[src/rtl/alu_arbiter_pkg.sv]
// Shared definitions for the arbitrated 2-bit alu: widths, opcodes, FSM states
// and the alu datapath itself.
package alu_arbiter_pkg;

    localparam int ALU_IN_W  = 2;
    localparam int ALU_OUT_W = 4;

    localparam logic [1:0] ALU_OP_ADD = 2'b00;
    localparam logic [1:0] ALU_OP_SUB = 2'b01;
    localparam logic [1:0] ALU_OP_MUL = 2'b10;
    localparam logic [1:0] ALU_OP_XOR = 2'b11;

    typedef enum logic [1:0] {
        S_IDLE = 2'b00,
        S_EXEC = 2'b01,
        S_RESP = 2'b10
    } state_t;

    // Operands are zero-extended before the op, so add and multiply never truncate.
    function automatic logic [ALU_OUT_W-1:0] alu_eval(
        input logic [ALU_IN_W-1:0] a,
        input logic [ALU_IN_W-1:0] b,
        input logic [1:0]          sel
    );
        logic [ALU_OUT_W-1:0] ax;
        logic [ALU_OUT_W-1:0] bx;
        ax = {{(ALU_OUT_W-ALU_IN_W){1'b0}}, a};
        bx = {{(ALU_OUT_W-ALU_IN_W){1'b0}}, b};
        case (sel)
            ALU_OP_ADD: alu_eval = ax + bx;
            ALU_OP_SUB: alu_eval = ax - bx;
            ALU_OP_MUL: alu_eval = ax * bx;
            ALU_OP_XOR: alu_eval = ax ^ bx;
            default:    alu_eval = '0;
        endcase
    endfunction

endpackage

[src/rtl/alu_arbiter_rr.sv]
// Combinational round-robin arbiter: one-hot grant to the first requester
// found searching upward from last+1, wrapping modulo NREQ.
module alu_arbiter_rr #(
    parameter int NREQ = 2,
    parameter int IDW  = 1
) (
    input  logic [NREQ-1:0] req,
    input  logic [IDW-1:0]  last,
    output logic [NREQ-1:0] grant
);

    logic [IDW:0]      shift;
    logic [2*NREQ-1:0] req_dbl;
    logic [2*NREQ-1:0] rot_full;
    logic [2*NREQ-1:0] grant_dbl;
    logic [NREQ-1:0]   rot;
    logic [NREQ-1:0]   rot_pick;

    // Rotate so last+1 sits at bit 0, isolate the lowest set bit, rotate back.
    always_comb begin
        shift     = {1'b0, last} + (IDW+1)'(1);
        req_dbl   = {req, req};
        rot_full  = req_dbl >> shift;
        rot       = rot_full[NREQ-1:0];
        rot_pick  = rot & (~rot + NREQ'(1));
        grant_dbl = {rot_pick, rot_pick} << shift;
        grant     = grant_dbl[2*NREQ-1:NREQ];
    end

endmodule

[src/rtl/alu_arbiter.sv]
// Shares one registered 2-bit alu among NREQ valid/ready requesters with
// round-robin grants and a single operation in flight.
module alu_arbiter
    import alu_arbiter_pkg::*;
#(
    parameter  int NREQ  = 2,
    parameter  int CNT_W = 8,
    localparam int IDW   = (NREQ > 2) ? 2 : 1
) (
    input  logic                  clk,
    input  logic                  rst_n,
    input  logic [NREQ-1:0]       req_valid,
    output logic [NREQ-1:0]       req_ready,
    input  logic [2*NREQ-1:0]     req_a,
    input  logic [2*NREQ-1:0]     req_b,
    input  logic [2*NREQ-1:0]     req_sel,
    output logic [NREQ-1:0]       rsp_valid,
    input  logic [NREQ-1:0]       rsp_ready,
    output logic [ALU_OUT_W-1:0]  rsp_y,
    output logic [IDW-1:0]        rsp_id,
    output logic                  busy,
    output logic [CNT_W-1:0]      op_count
);

    state_t                state;
    logic [ALU_IN_W-1:0]   op_a;
    logic [ALU_IN_W-1:0]   op_b;
    logic [1:0]            op_sel;
    logic [IDW-1:0]        owner;
    logic [IDW-1:0]        last;
    logic [NREQ-1:0]       grant;
    logic [NREQ-1:0]       owner_oh;
    logic [IDW-1:0]        grant_id;
    logic [ALU_IN_W-1:0]   grant_a;
    logic [ALU_IN_W-1:0]   grant_b;
    logic [1:0]            grant_sel;
    logic [ALU_OUT_W-1:0]  alu_y;

    alu_arbiter_rr #(
        .NREQ (NREQ),
        .IDW  (IDW)
    ) u_rr (
        .req   (req_valid),
        .last  (last),
        .grant (grant)
    );

    always_comb begin
        grant_id  = '0;
        grant_a   = '0;
        grant_b   = '0;
        grant_sel = '0;
        for (int i = 0; i < NREQ; i++) begin
            if (grant[i]) begin
                grant_id  = IDW'(i);
                grant_a   = req_a[2*i +: 2];
                grant_b   = req_b[2*i +: 2];
                grant_sel = req_sel[2*i +: 2];
            end
        end
    end

    // The alu only ever sees the latched operands, so requester inputs may move freely once accepted.
    assign alu_y     = alu_eval(op_a, op_b, op_sel);
    assign owner_oh  = NREQ'(1) << owner;
    assign busy      = (state != S_IDLE);
    assign req_ready = (rst_n && state == S_IDLE) ? grant : '0;
    assign rsp_valid = (state == S_RESP) ? owner_oh : '0;

    always_ff @(posedge clk or negedge rst_n) begin
        if (!rst_n) begin
            state    <= S_IDLE;
            op_a     <= '0;
            op_b     <= '0;
            op_sel   <= '0;
            owner    <= '0;
            last     <= IDW'(NREQ-1);
            rsp_y    <= '0;
            rsp_id   <= '0;
            op_count <= '0;
        end else begin
            case (state)
                S_IDLE: begin
                    if (|req_valid) begin
                        op_a   <= grant_a;
                        op_b   <= grant_b;
                        op_sel <= grant_sel;
                        owner  <= grant_id;
                        last   <= grant_id;
                        state  <= S_EXEC;
                    end
                end
                S_EXEC: begin
                    rsp_y  <= alu_y;
                    rsp_id <= owner;
                    state  <= S_RESP;
                end
                S_RESP: begin
                    // Only the owner's rsp_ready retires the op; other requesters are ignored.
                    if (|(rsp_ready & owner_oh)) begin
                        op_count <= op_count + CNT_W'(1);
                        state    <= S_IDLE;
                    end
                end
                default: state <= S_IDLE;
            endcase
        end
    end

endmodule
[config.mk]
export PLATFORM = asap7
export DESIGN_NAME = alu_arbiter
export DESIGN_NICKNAME = d
export VERILOG_FILES = /design/src/rtl/alu_arbiter_pkg.sv /design/src/rtl/alu_arbiter_rr.sv /design/src/rtl/alu_arbiter.sv
export SDC_FILE = /design/constraint.sdc
export NUM_CORES = 1
export LEC_CHECK = 0
export BUFFER_PORTS_ARGS = -buffer_cell BUFx4_ASAP7_75t_R
export CAP_MARGIN = 20
export CORE_MARGIN = 1
export CORE_UTILIZATION = 41
export CORNER = BC
export DETAILED_ROUTE_END_ITERATION = 16
export PLACE_DENSITY = 0.76
export RECOVER_POWER = 100
export SYNTH_ARGS = -nofsm -noshare
export SYNTH_HDL_FRONTEND = slang
export SYNTH_SLANG_ARGS = --single-unit
[constraint.sdc]
# times in ps, capacitances in fF
create_clock -name clk -period 340 [get_ports clk]
set_clock_uncertainty 5 [all_clocks]
set_input_delay 34 -clock clk [delete_from_list [all_inputs] [get_ports clk]]
set_output_delay 34 -clock clk [all_outputs]
set_load 0.5 [all_outputs]
# Yosys cells after proc, flatten, opt, wreduce, memory -nomap -nowiden
# Index checks and enable logic that the tools add are counted.
[totals] regBits=23 inputBits=18 out_inout_bits=18
[op_classes] add_sub_neg=5 multipliers=1 n_eq_ne=7 shift=3 muxes=13 bitwise_logic=4 reduce_logical=9
[ops] cell="2-bit two-way mux" n=10
[ops] cell="4-bit one-hot mux with 4 select lines" n=1
[ops] cell="8-bit by 1-bit adder with 8-bit output (second input constant)" n=1
[ops] cell="2-bit == test (second input constant)" n=3
[ops] cell="2-bit one-hot mux with 3 select lines" n=1
[ops] cell="2-bit AND reduction" n=3
[ops] cell="2-bit bitwise AND" n=2
[ops] cell="2-bit by 1-bit == test with 1-bit output (second input constant)" n=2
[ops] cell="2-bit zero test" n=2
[ops] cell="2-bit by 2-bit multiplier with 4-bit output" n=1
[ops] cell="2-bit by 1-bit inequality test with 1-bit output (second input constant)" n=2
[ops] cell="2-bit OR reduction" n=2
[ops] cell="4-bit by 2-bit << shifter with 4-bit output" n=1
[ops] cell="4-bit by 2-bit right shift with 2-bit output" n=1
[ops] cell="2-bit by 2-bit adder with 3-bit output" n=1
[ops] cell="2-bit by 2-bit subtractor with 3-bit output" n=1
[ops] cell="1-bit by 1-bit adder with 2-bit output (second input constant)" n=1
[ops] cell="2-bit by 1-bit adder with 2-bit output (second input constant)" n=1
[ops] cell="2-bit inverter" n=1
[ops] cell="2-bit nonzero test" n=1
[ops] cell="1-bit by 1-bit << shifter with 2-bit output (first input constant)" n=1
[ops] cell="2-bit XOR" n=1
[ops] cell="1-bit logical AND" n=1
[ops] cell="1-bit two-way mux" n=1

# Depth between registers and ports, before layout
# Gate-level depths: netlist (run 1).
[depth] ltp_word=8 depth_mapped=6

# Hierarchy
# Synthesis (run 1) repeated with hierarchy kept, for this count alone.
[unflattened] cells_unflattened=140 area_unflattened_um2=19.829
[by_module_without_submodules] module="alu_arbiter" n_inst=1 cells_each=137 area_per_inst_um2=19.552 seq_area_each_um2=8.719
[by_module_without_submodules] module="alu_arbiter_rr" n_inst=1 cells_each=3 area_per_inst_um2=0.277 seq_area_each_um2=0.000

# Worst setup path after synthesis (run 1)
# No wires, ideal clock.
[synth_timing] path_type="flip-flop to flip-flop" from="reg op_a[0]" to="reg rsp_y[1]" setup_time_ps=15.4 arrival_time_ps=163.9 t_required_ps=319.6 path_slack_ps=155.7 path_stages_with_launch=7 n_path_buf=1 period_less_slack_ps=184.3 path_cell_list="DFFASRHQNx1 OR2x2 BUFx2 FAx1 NAND2x1 OA211x2 AOI22x1"
[synth_between] elab_chain_len=2 elab_cells_between_ends=4 classes_between="add/sub (2); mul (1); mux (1)"
[synth_rtl] element="from (decl)" line="alu_arbiter.sv:26" text="logic [ALU_IN_W-1:0] op_a;"
[synth_rtl] element="from (signal assigned)" line="alu_arbiter.sv:85" text="op_a <= grant_a;"
[synth_rtl] element="2-bit by 2-bit multiplier with 4-bit output (tied with other cells)" line="alu_arbiter_pkg.sv:32" text="ALU_OP_MUL: alu_eval = ax * bx;"
[synth_rtl] element="4-bit one-hot mux with 4 select lines *" line="alu_arbiter_pkg.sv:29" text="case (sel)"
[synth_rtl] element="to (signal assigned)" line="alu_arbiter.sv:94" text="rsp_y <= alu_y;"
[synth_rtl] element="to (decl)" line="alu_arbiter.sv:19" text="output logic [ALU_OUT_W-1:0] rsp_y,"
# Every way passes the cells marked *; elsewhere a longest branch is shown, timed or not.
# A chain may end at the register's enable or synchronous reset.

# Final worst setup path (run 1)
[layout_timing] from="reg state[1]" to="out req_ready[0]"
[layout_between] elab_chain_len=3
[layout_rtl] element="from (decl)" line="alu_arbiter.sv:25" text="state_t state;"
[layout_rtl] element="from (signal assigned)" line="alu_arbiter.sv:72" text="state <= S_IDLE;"
[layout_rtl] element="from (signal assigned)" line="alu_arbiter.sv:90" text="state <= S_EXEC;"
[layout_rtl] element="from (signal assigned)" line="alu_arbiter.sv:96" text="state <= S_RESP;"
[layout_rtl] element="2-bit zero test" line="alu_arbiter.sv:67" text="assign req_ready = (rst_n && state == S_IDLE) ? grant : '0;"
[layout_rtl] element="1-bit logical AND" line="alu_arbiter.sv:67"
[layout_rtl] element="2-bit two-way mux" line="alu_arbiter.sv:67"
[layout_rtl] element="to (decl)" line="alu_arbiter.sv:13" text="output logic [NREQ-1:0] req_ready,"
# No other way between the ends.

==> flow_metrics.tcl, run 1 <==
set metrics [dict create \
    vias_per_cell 5.52 \
    cts_root_buf "BUFx2_ASAP7_75t_R" \
    clock_tree_from_tritoncts "built" \
    power_leakage_nw 12.2 \
    status "complete, no violations" \
    timing.fmax_ghz 4.34 \
    drive_gt1_frac 0.351 \
    remaining_drc_errors 0 \
    share_comb_of_total_power 0.524 \
    worst_pin_slew_ps 79.2 \
    postSynthCellCount 132 \
    most-common-layout-cells "BUFx4_ASAP7_75t_R (34), DFFASRHQNx1_ASAP7_75t_R (23), TIEHIx1_ASAP7_75t_R (23)" \
    area_delta_synth_final_pct 31.1 \
    post-cts-setup-buffers 0 \
    die_width_microns 8.83 \
    critPathKind "reg2out" \
    fp.dieArea_sq_um 77.9 \
    routed_wire_length_per_instance_microns 1.42 \
    antenna_left 0 \
    drt_first_pass_iters 3 \
    clock_latency_ps 36 \
    finalSetupViolCount 0 \
    global_route.usage.total 0.0578 \
    fin_setup_tns_ps 0 \
    drt-initial-drc-count 41 \
    grt_first_pass_wirelength_microns 583 \
    fp-row-count 24 \
    yosys.area_share.simple 0.184 \
    cts_num_sinks 23 \
    post_synth_xor_area_fraction 0.0947 \
    intPower_mw 0.417 \
    path_max_fanout 9 \
    timing.critical_path.to_type "output port" \
    routed_wirelength_microns 334 \
    synth.cell_area_sq_um 19.1 \
    n_antenna_cell 0 \
    maxCapViolations 0 \
    min_period_ps 231 \
    initial_utilization 0.437 \
    maxSlewHeadroom 0.752 \
    route.m3.wl_microns 172 \
    min_path_type "in2async" \
    most_common_cell_after_layout_fill_and_taps_aside "BUFx4_ASAP7_75t_R" \
    yosys.area.top_type_share 0.456 \
    synth_top_area_cell "DFFASRHQNx1_ASAP7_75t_R" \
    routed-wl-m4_microns 26 \
    finish.net_count 208 \
    setup.worst_path.start_class "flop" \
    synthesis.yosys.warnings 1 \
    num_cts_buffers 3 \
    cts_htree_levels 1 \
    globalRouteOverflowTotal 0 \
    dp.final_hpwl_microns 278 \
    placer_congestion_estimate 0.496 \
    power.clock.fraction 0.097 \
    placeableCoreArea_sq_um 43.7 \
    dp.cells 231 \
    ir_worst_vdd_uv 4260 \
    die_height_microns 8.83 \
    pin_count_of_the_biggest_net_entering_global_routing 26 \
    synth_fa_ha_area_frac 0.0176 \
    boundaryPins 36 \
    avgSynthCellArea_sq_um 0.145 \
    route.layer.m2.wl_microns 117 \
    grt_setup_unrepaired "false" \
    clkSlewWorstSetupHoldPaths_ps 30 \
    ys_seq_elements 23 \
    io_buffer_count 35 \
    ys_top_cells_by_area "DFFASRHQNx1_ASAP7_75t_R (46%), XNOR2x2_ASAP7_75t_R (6.7%), NOR2x1_ASAP7_75t_R (5.5%), INVx1_ASAP7_75t_R (4.8%), AO221x1_ASAP7_75t_R (4.6%)" \
    first_global_vias 1358 \
    p_sw_frac 0.362 \
    seq_area_frac_synth 0.456 \
    ff2ff_path_depth 5 \
    netlist-cell-type-count 25 \
    power.switching_mw 0.237 \
    combinational_family_with_the_most_area_after_synthesis "simple AND/OR/NAND/NOR gates" \
    post_route_insts_no_fill 236 \
    synth_compound_area_frac 0.169 \
    power_per_cell_area_nw_per_um2 26100 \
    worst_ep_required_time_ps 301 \
    arrival_ps 192 \
    seq_power_share 0.380 \
    final-hold-violation-count 0 \
    vias 1303 \
    drv_slew 0 \
    cts_buffer_depth 2 \
    final.period_utilization 0.678 \
]
cells by family after synthesis:
logic type      after synthesis
simple gates                 40
buf+inv                      28
compound gates               27
flops                        23
xor+xnor                     11
fa+ha+maj                     2
other cells                   1
through the flow:
stage | utilization | hold WS, ps | cell area (sq um) | total power, mW | setup slack [ps]
2_1_floorplan | - | 3.21 | 20.1 | 0.511 | 156
3_3_place_gp | 0.562 | 33.5 | 24.6 | 0.592 | 154
3_5_place_dp | 0.562 | 34.1 | 24.6 | 0.598 | 152
4_1_cts | 0.574 | 7.27 | 25.1 | 0.660 | 109
5_1_grt | 0.573 | 9.52 | 25.0 | 0.679 | 103
6_report | 0.573 | 9.63 | 25.0 | 0.654 | 109
critical path, stage by stage (launching register included):
cell,delay (ps)
DFFASRHQNx1_ASAP7_75t_R,67
NAND2x1_ASAP7_75t_R,24
AOI211x1_ASAP7_75t_R,22
AND2x2_ASAP7_75t_R,25
BUFx4_ASAP7_75t_R,18
power groups by stage:
stage | Combinational, mW | Sequential, mW | Clock (mW)
3_3_place_gp | 0.340 | 0.252 | 0
4_1_cts | 0.346 | 0.250 | 0.0642
5_1_grt | 0.358 | 0.253 | 0.0666
6_report | 0.342 | 0.248 | 0.0632
3_5_place_dp | 0.345 | 0.253 | 0
2_1_floorplan | 0.283 | 0.227 | 0
synth_stat cells:
library cell             count
XNOR2x2_ASAP7_75t_R          8
NAND2x1_ASAP7_75t_R          8
TIEHIx1_ASAP7_75t_R          1
AO21x1_ASAP7_75t_R           5
INVx1_ASAP7_75t_R           21
AOI211x1_ASAP7_75t_R         2
AND3x1_ASAP7_75t_R           4
OR3x1_ASAP7_75t_R            6
DFFASRHQNx1_ASAP7_75t_R     23
AO221x1_ASAP7_75t_R          6
NOR2x1_ASAP7_75t_R          12
AND2x2_ASAP7_75t_R           6
MAJx2_ASAP7_75t_R            1
BUFx3_ASAP7_75t_R            1
AOI22x1_ASAP7_75t_R          1
OAI21x1_ASAP7_75t_R          3
AO32x1_ASAP7_75t_R           2
BUFx2_ASAP7_75t_R            5
XNOR2x1_ASAP7_75t_R          3
OA211x2_ASAP7_75t_R          2
OR4x1_ASAP7_75t_R            1
OR2x2_ASAP7_75t_R            3
OA21x2_ASAP7_75t_R           6
INVx3_ASAP7_75t_R            1
FAx1_ASAP7_75t_R             1
state kept, by name, summed over array words and instances (netlist names):
signal    count
op_count      8
rsp_y         4
op_a          2
op_b          2
op_sel        2
state         2
last          1
owner         1
rsp_id        1
layout make-up:
type / instances / area, sq um
clock buffers: 4 / 0.452
fillers: 246 / 18.7
inverters: 22 / 0.962
multi-input cells: 80 / 8.89
flip-flops and latches: 23 / 8.72
well taps: 48 / 1.40
tie cells: 23 / 1.01
repair buffers: 36 / 3.62
routing by layer:
metal  GRT usage  part of all wire
M7             0                 0
M6             0                 0
M5        0.0239             0.051
M4        0.0218             0.078
M3         0.123              0.51
M2         0.112              0.35
path summary, 6_finish.rpt:
path,start,to,slack [ps]
worst max register to register,state[0]$_DFFE_PN0P_,op_count[7]$_DFFE_PN0P_,140
worst min-delay path,rst_n,op_count[1]$_DFFE_PN0P_,10
max in group asynchronous,rst_n,last$_DFFE_PN1P_,281
min in group clk,req_b[2],op_b[0]$_DFFE_PN0P_,11
worst min register to register,rsp_y[1]$_DFFE_PN0P_,rsp_y[1]$_DFFE_PN0P_,34
worst max-delay path,state[1]$_DFFE_PN0P_,req_ready[0],109
what timing repair did:
action,CTS,global route
hold endpoints to repair,22,0
gates resized for setup,0,0
hold buffers,1,0
endpoints found under the setup margin,0,0
(Power assumes the default switching activity.)
==> run 2: changes to the inputs <==
clock period = 220 ps   (was 340 ps; I/O delays follow)
==> run 2 against run 1 <==
  * Routed wire length increased by 4.2%
  * Total power grew 56%
  * First-iteration DRC count is 32% lower
  * Critical endpoint is now req_ready[1]
  * Hold slack lost 1.5 ps
  * Utilization rose by 2.6 points
  * Largest power group unchanged
==> flow_metrics.tcl, run 2 (synthesized netlist as in run 1, its figures left out) <==
set metrics [dict create \
    number_of_instances_resized_during_post_cts_repair 0 \
    clock_tree_from_tritoncts "built" \
    critical_path.slowest_cell "DFFASRHQNx1_ASAP7_75t_R" \
    arrival_ps 181 \
    fp.dieArea_sq_um 77.9 \
    critical_path_buf_inv_count 1 \
    reg.largest.list "op_count: 8 flops, rsp_y: 4 flops" \
    fp-row-count 24 \
    timing.critical_path.to_type "output port" \
    min_period_ps 208 \
    initial_utilization 0.437 \
    most_common_cell_after_layout_fill_and_taps_aside "BUFx4_ASAP7_75t_R" \
    vias 1405 \
    fin_setup_tns_ps 0 \
    power_per_cell_area_nw_per_um2 39000 \
    setup.worst_path.start_class "flop" \
    routed_wire_length_per_instance_microns 1.38 \
    pin_count_of_the_biggest_net_entering_global_routing 23 \
    dp.final_hpwl_microns 278 \
    routed_wirelength_microns 348 \
    maxSlewHeadroom 0.781 \
    grt_first_pass_wirelength_microns 611 \
    die_height_microns 8.83 \
    finalWorstSetupSlack_ps 12.4 \
    finalPower_mw 1.02 \
    drt_first_pass_iters 2 \
    drv_slew 0 \
    first_global_vias 1447 \
    timing.critical_path.slowest_cell_delay_ps 53 \
    largest_register_ff_count 8 \
    maxCapViolations 0 \
    cts_htree_levels 1 \
    drt-initial-drc-count 28 \
    ir_worst_vdd_uv 6000 \
    cts_num_sinks 23 \
    n_antenna_cell 0 \
    critPathKind "reg2out" \
    placeableCoreArea_sq_um 43.7 \
    cpLargestDelayFamily "simple AND/OR/NAND/NOR gates" \
    worst_ep_required_time_ps 193 \
    num_cts_buffers 3 \
    min_path_type "in2async" \
    global_route.usage.total 0.0598 \
    drive_gt1_frac 0.405 \
    area_delta_synth_final_pct 37.0 \
    remaining_drc_errors 0 \
    power_leakage_nw 12.8 \
    clkSlewWorstSetupHoldPaths_ps 27 \
    final_core_utilization 0.598 \
    final-hold-violation-count 0 \
    finalSetupViolCount 0 \
    final.period_utilization 0.944 \
    placer_congestion_estimate 0.501 \
    boundaryPins 36 \
    route.m3.wl_microns 176 \
    most-common-layout-cells "BUFx4_ASAP7_75t_R (35), DFFASRHQNx1_ASAP7_75t_R (23), TIEHIx1_ASAP7_75t_R (23)" \
    route.layer.m2.wl_microns 118 \
    post-place-ws_ps 38.0 \
    cts_buffer_depth 2 \
    clock_latency_ps 36 \
    vias_per_cell 5.55 \
    die_width_microns 8.83 \
    globalRouteOverflowTotal 0 \
    cts_root_buf "BUFx2_ASAP7_75t_R" \
    filler_cell_count 204 \
    critical_path.cell_chain "OA21x2, AND3x1, AND2x2, BUFx4" \
    grt_setup_unrepaired "false" \
    worst_pin_slew_ps 70.2 \
    io_buffer_count 35 \
    path_max_fanout 8 \
    finish.net_count 225 \
    worst_hold_slack_ps 8.13 \
    status "complete, no violations" \
    timing.fmax_ghz 4.82 \
    largest-register "op_count" \
    routed-wl-m4_microns 32 \
    antenna_left 0 \
]
## run 2: area by class of cell
class,count,area [sq um],area share
well taps,48,1.40,0.0535
clock buffers,4,0.292,0.0111
inverters,22,0.962,0.0368
multi-input cells,80,8.89,0.340
flip-flops and latches,23,8.72,0.333
repair buffers,53,4.90,0.187
tie cells,23,1.01,0.0384
## run 2: worst paths after layout
check | startpoint | end | slack [ps] | depth (start not counted)
max in group asynchronous | rst_n | rsp_id$_DFFE_PN0P_ | 151 | 5
min reg2reg | rsp_y[1]$_DFFE_PN0P_ | rsp_y[1]$_DFFE_PN0P_ | 34 | 1
max reg2reg | op_a[0]$_DFFE_PN0P_ | rsp_y[1]$_DFFE_PN0P_ | 37 | 5
max | last$_DFFE_PN1P_ | req_ready[1] | 12 | 4
min in group clk | req_b[3] | op_b[1]$_DFFE_PN0P_ | 11 | 3
min | rst_n | last$_DFFE_PN1P_ | 8 | 4
## run 2: where the power goes
part	switching [mW]	total (mW)	internal [mW]
clock	0.0466	0.0711	0.0244
sequential	0.0974	0.375	0.278
combinational	0.229	0.575	0.346
## run 2: routing by layer
metal,GRT usage,share of wire
M4,0.0186,0.092
M2,0.115,0.34
M5,0.0273,0.060
M6,0,0
M7,0,0
M3,0.129,0.51
## run 2: timing repair
item / CTS / global route
setup buffers: 0 / 1
hold endpoints to repair: 29 / 1
hold buffers: 15 / 1
setup endpoints to repair: 0 / 1
## run 2: through the flow
step,std cells,area [sq um]
2_1_floorplan,154,20.1
3_3_place_gp,232,24.7
3_5_place_dp,232,24.7
4_1_cts,251,26.1
5_1_grt,253,26.2
6_report,253,26.2
## run 2: tightest hold or removal path, stage by stage
cell               delay (ps)
BUFx2_ASAP7_75t_R          10
BUFx2_ASAP7_75t_R          11
BUFx2_ASAP7_75t_R          11
BUFx4_ASAP7_75t_R          18
==> run 3: changes to the inputs <==
CAP_MARGIN = unset   (was 20)
SYNTH_HIERARCHICAL = 1   (was unset)
SYNTH_MINIMUM_KEEP_SIZE = 0   (was unset)
==> run 3 against run 2 <==
  * Final cell count is 1.2% lower
  * Global-route usage shrank 0.14 points
  * Sequential share of layout area is 0.19 points higher
  * Non-clock buffer count fell by 14
  * First-iteration DRC count grew 32%
  * Combinational power barely moved
  * Sequential power grew 1%
  * Clock power up 37%
  * Setup slack gained 19 ps
  * Largest cell class unchanged
==> flow_metrics.tcl, run 3 <==
set metrics [dict create \
    status "complete, no violations" \
    most-common-layout-cells "BUFx4_ASAP7_75t_R (35), INVx1_ASAP7_75t_R (27), DFFASRHQNx1_ASAP7_75t_R (23), TIEHIx1_ASAP7_75t_R (23), OA21x2_ASAP7_75t_R (11)" \
    cts_htree_levels 1 \
    initial_utilization 0.425 \
    grt_first_pass_wirelength_microns 586 \
    post-place-ws_ps 50.1 \
    fp-row-count 25 \
    vias 1366 \
    timing.critical_path.to_type "output port" \
    worst_ep_required_time_ps 193 \
    worst_pin_slew_ps 68.7 \
    route.layer.m2.wl_microns 120 \
    timing.critical_path.slowest_cell_delay_ps 50 \
    netlist-cell-type-count 28 \
    worst_hold_slack_ps 6.43 \
    final.period_utilization 0.860 \
    arrival_ps 162 \
    routed-wl-m4_microns 37 \
    synth_top_area_cell "DFFASRHQNx1_ASAP7_75t_R" \
    final_core_utilization 0.558 \
    synthesis.yosys.warnings 33 \
    cts_buffer_depth 2 \
    route.m3.wl_microns 160 \
    ir_worst_vdd_uv 6820 \
    drt-initial-drc-count 37 \
    min_path_type "in2async" \
    dp.final_hpwl_microns 283 \
    drv_slew 0 \
    number_of_instances_resized_during_post_cts_repair 0 \
    power_per_cell_area_nw_per_um2 40400 \
    critical_path.cell_chain "INVx1, AOI21x1, AND3x1, BUFx4" \
    most_common_cell_after_layout_fill_and_taps_aside "BUFx4_ASAP7_75t_R" \
    grt_setup_unrepaired "false" \
    m2_usage 0.117 \
    power_leakage_nw 12.6 \
    globalRouteOverflowTotal 0 \
    clkSlewWorstSetupHoldPaths_ps 29 \
    synth_fa_ha_area_frac 0.0103 \
    async_flop_share 1.00 \
    routed_wire_length_per_instance_microns 1.34 \
    finish.net_count 220 \
    synth.cell_area_sq_um 19.8 \
    yosys.area.top_type_share 0.440 \
    post_synth_xor_area_fraction 0.0669 \
    seq_area_frac_synth 0.440 \
    placer_congestion_estimate 0.507 \
    netlist_top_cells_count "INVx1_ASAP7_75t_R (25), DFFASRHQNx1_ASAP7_75t_R (23), OA21x2_ASAP7_75t_R (11)" \
    boundaryPins 36 \
    n_antenna_cell 0 \
    drt_first_pass_iters 3 \
    synth_ff_type "DFFASRHQNx1_ASAP7_75t_R" \
    ys_seq_elements 23 \
    pin_count_of_the_biggest_net_entering_global_routing 23 \
    post-synth-top-count-cell "INVx1_ASAP7_75t_R" \
    min_period_ps 189 \
    post_route_insts_no_fill 250 \
    area_delta_synth_final_pct 31.2 \
    routed_wirelength_microns 335 \
    num_cts_buffers 3 \
    die_height_microns 8.95 \
    postSynthCellCount 140 \
    filler_cell_count 274 \
    cts_num_sinks 23 \
    drive_gt1_frac 0.385 \
    avgSynthCellArea_sq_um 0.142 \
    largest_register_ff_count 8 \
    multi_input_comb_area_sq_um 9.29 \
    die_width_microns 8.95 \
    io_buffer_count 35 \
    combinational_family_with_the_most_area_after_synthesis "compound AO/OA/AOI/OAI gates" \
    setup.worst_path.start_class "flop" \
    finalWorstSetupSlack_ps 30.9 \
    clock_latency_ps 36 \
    largest-register "op_count" \
    critPathKind "reg2out" \
    global_route.usage.total 0.0584 \
    placeableCoreArea_sq_um 46.7 \
    maxSlewHeadroom 0.785 \
    dp.cells 242 \
    path_max_fanout 9 \
    remaining_drc_errors 0 \
    ys_top_cells_by_area "DFFASRHQNx1_ASAP7_75t_R (44%), OA21x2_ASAP7_75t_R (5.7%), INVx1_ASAP7_75t_R (5.5%), AO221x1_ASAP7_75t_R (4.4%), OAI21x1_ASAP7_75t_R (4.1%)" \
    cts_root_buf "BUFx2_ASAP7_75t_R" \
    finalSetupViolCount 0 \
    yosys.area_share.simple 0.174 \
    antenna_left 0 \
    critical_path.slowest_cell "DFFASRHQNx1_ASAP7_75t_R" \
    final-hold-violation-count 0 \
    timing.fmax_ghz 5.29 \
    gr-usage-m4 0.0252 \
    global_route.peak_usage_layer "M2" \
    fin_setup_tns_ps 0 \
    fp.dieArea_sq_um 80.2 \
    synth_compound_area_frac 0.218 \
    reg.largest.list "op_count: 8 flops, rsp_y: 4 flops" \
    vias_per_cell 5.46 \
    clock_tree_from_tritoncts "built" \
    first_global_vias 1343 \
    maxCapViolations 0 \
    seq_area_sq_um 8.72 \
    grt_util_m3 0.113 \
]
## run 3: cell count changes after synthesis, sizes merged, moves of 3 or more
cell | previous run | this run
AND2 | 6 | 9
OA21 | 6 | 11
NOR2 | 12 | 3
INV | 22 | 28
XNOR2 | 11 | 8
AND3 | 4 | 7
OAI21 | 3 | 7
## run 3: logic make-up (layout without fill, tap and decap cells)
logic type                 Yosys count  count (layout)
xor gates and xnor gates             8               8
buffers and inverters               33              71
and+or+nand+nor                     38              38
adders and majority gates            1               1
DFF                                 23              23
AOI/OAI and AO/OA                   36              36
other                                1              23
## run 3: metal layers
layer | vias up | share of wire
M7 | - | 0
M6 | 0 | 0
M5 | 0 | 0.051
M4 | 18 | 0.11
M3 | 70 | 0.48
M2 | 722 | 0.36
M1 | 556 | -
## run 3: layout make-up
cell class                      count  area share
Multi-Input combinational cell     83       0.357
Sequential cell                    23       0.335
Timing Repair Buffer               39       0.148
Tap cell                           50      0.0560
Inverter                           28      0.0476
Tie cell                           23      0.0387
Clock buffer                        4      0.0174
## run 3: repair_timing
item,in CTS,in global routing
endpoints found under the hold margin,23,0
hold buffers,4,0
setup buffers,0,0
## run 3: worst paths after layout
path / from / endpoint / slack [ps] / depth (start not counted)
worst max-delay path: last$_DFFE_PN1P_ / req_ready[1] / 31 / 4
worst min-delay path: rst_n / last$_DFFE_PN1P_ / 6 / 4
worst max register to register: state[1]$_DFFE_PN0P_ / owner$_DFFE_PN0P_ / 40 / 5
worst min register to register: rsp_y[0]$_DFFE_PN0P_ / rsp_y[0]$_DFFE_PN0P_ / 34 / 1
max in group asynchronous: rst_n / rsp_y[1]$_DFFE_PN0P_ / 152 / 5
min in group clk: req_a[1] / op_a[1]$_DFFE_PN0P_ / 10 / 3
## run 3: stage by stage
| stage | cell area, sq um | total power [mW] |
|---|---|---|
| 3_5_place_dp | 25.4 | 0.969 |
| 5_1_grt | 26.0 | 1.10 |
| 4_1_cts | 26.1 | 1.07 |
| 2_1_floorplan | 20.8 | 0.832 |
| 3_3_place_gp | 25.4 | 0.965 |
| 6_report | 26.0 | 1.05 |
## run 3: report_power, final
group	total (mW)	internal (mW)	leakage, nW	switching, mW
combinational	0.576	0.342	9.56	0.234
clock	0.0973	0.0494	0.359	0.0479
sequential	0.379	0.283	2.72	0.0967
## run 3: critical path, delay by kind of cell (launching register included)
family                 cells  cell delay [ps]
AO/OA/AOI/OAI              1               24
flip-flops                 1               50
buffers and inverters      2               29
AND/OR/NAND/NOR            1               23
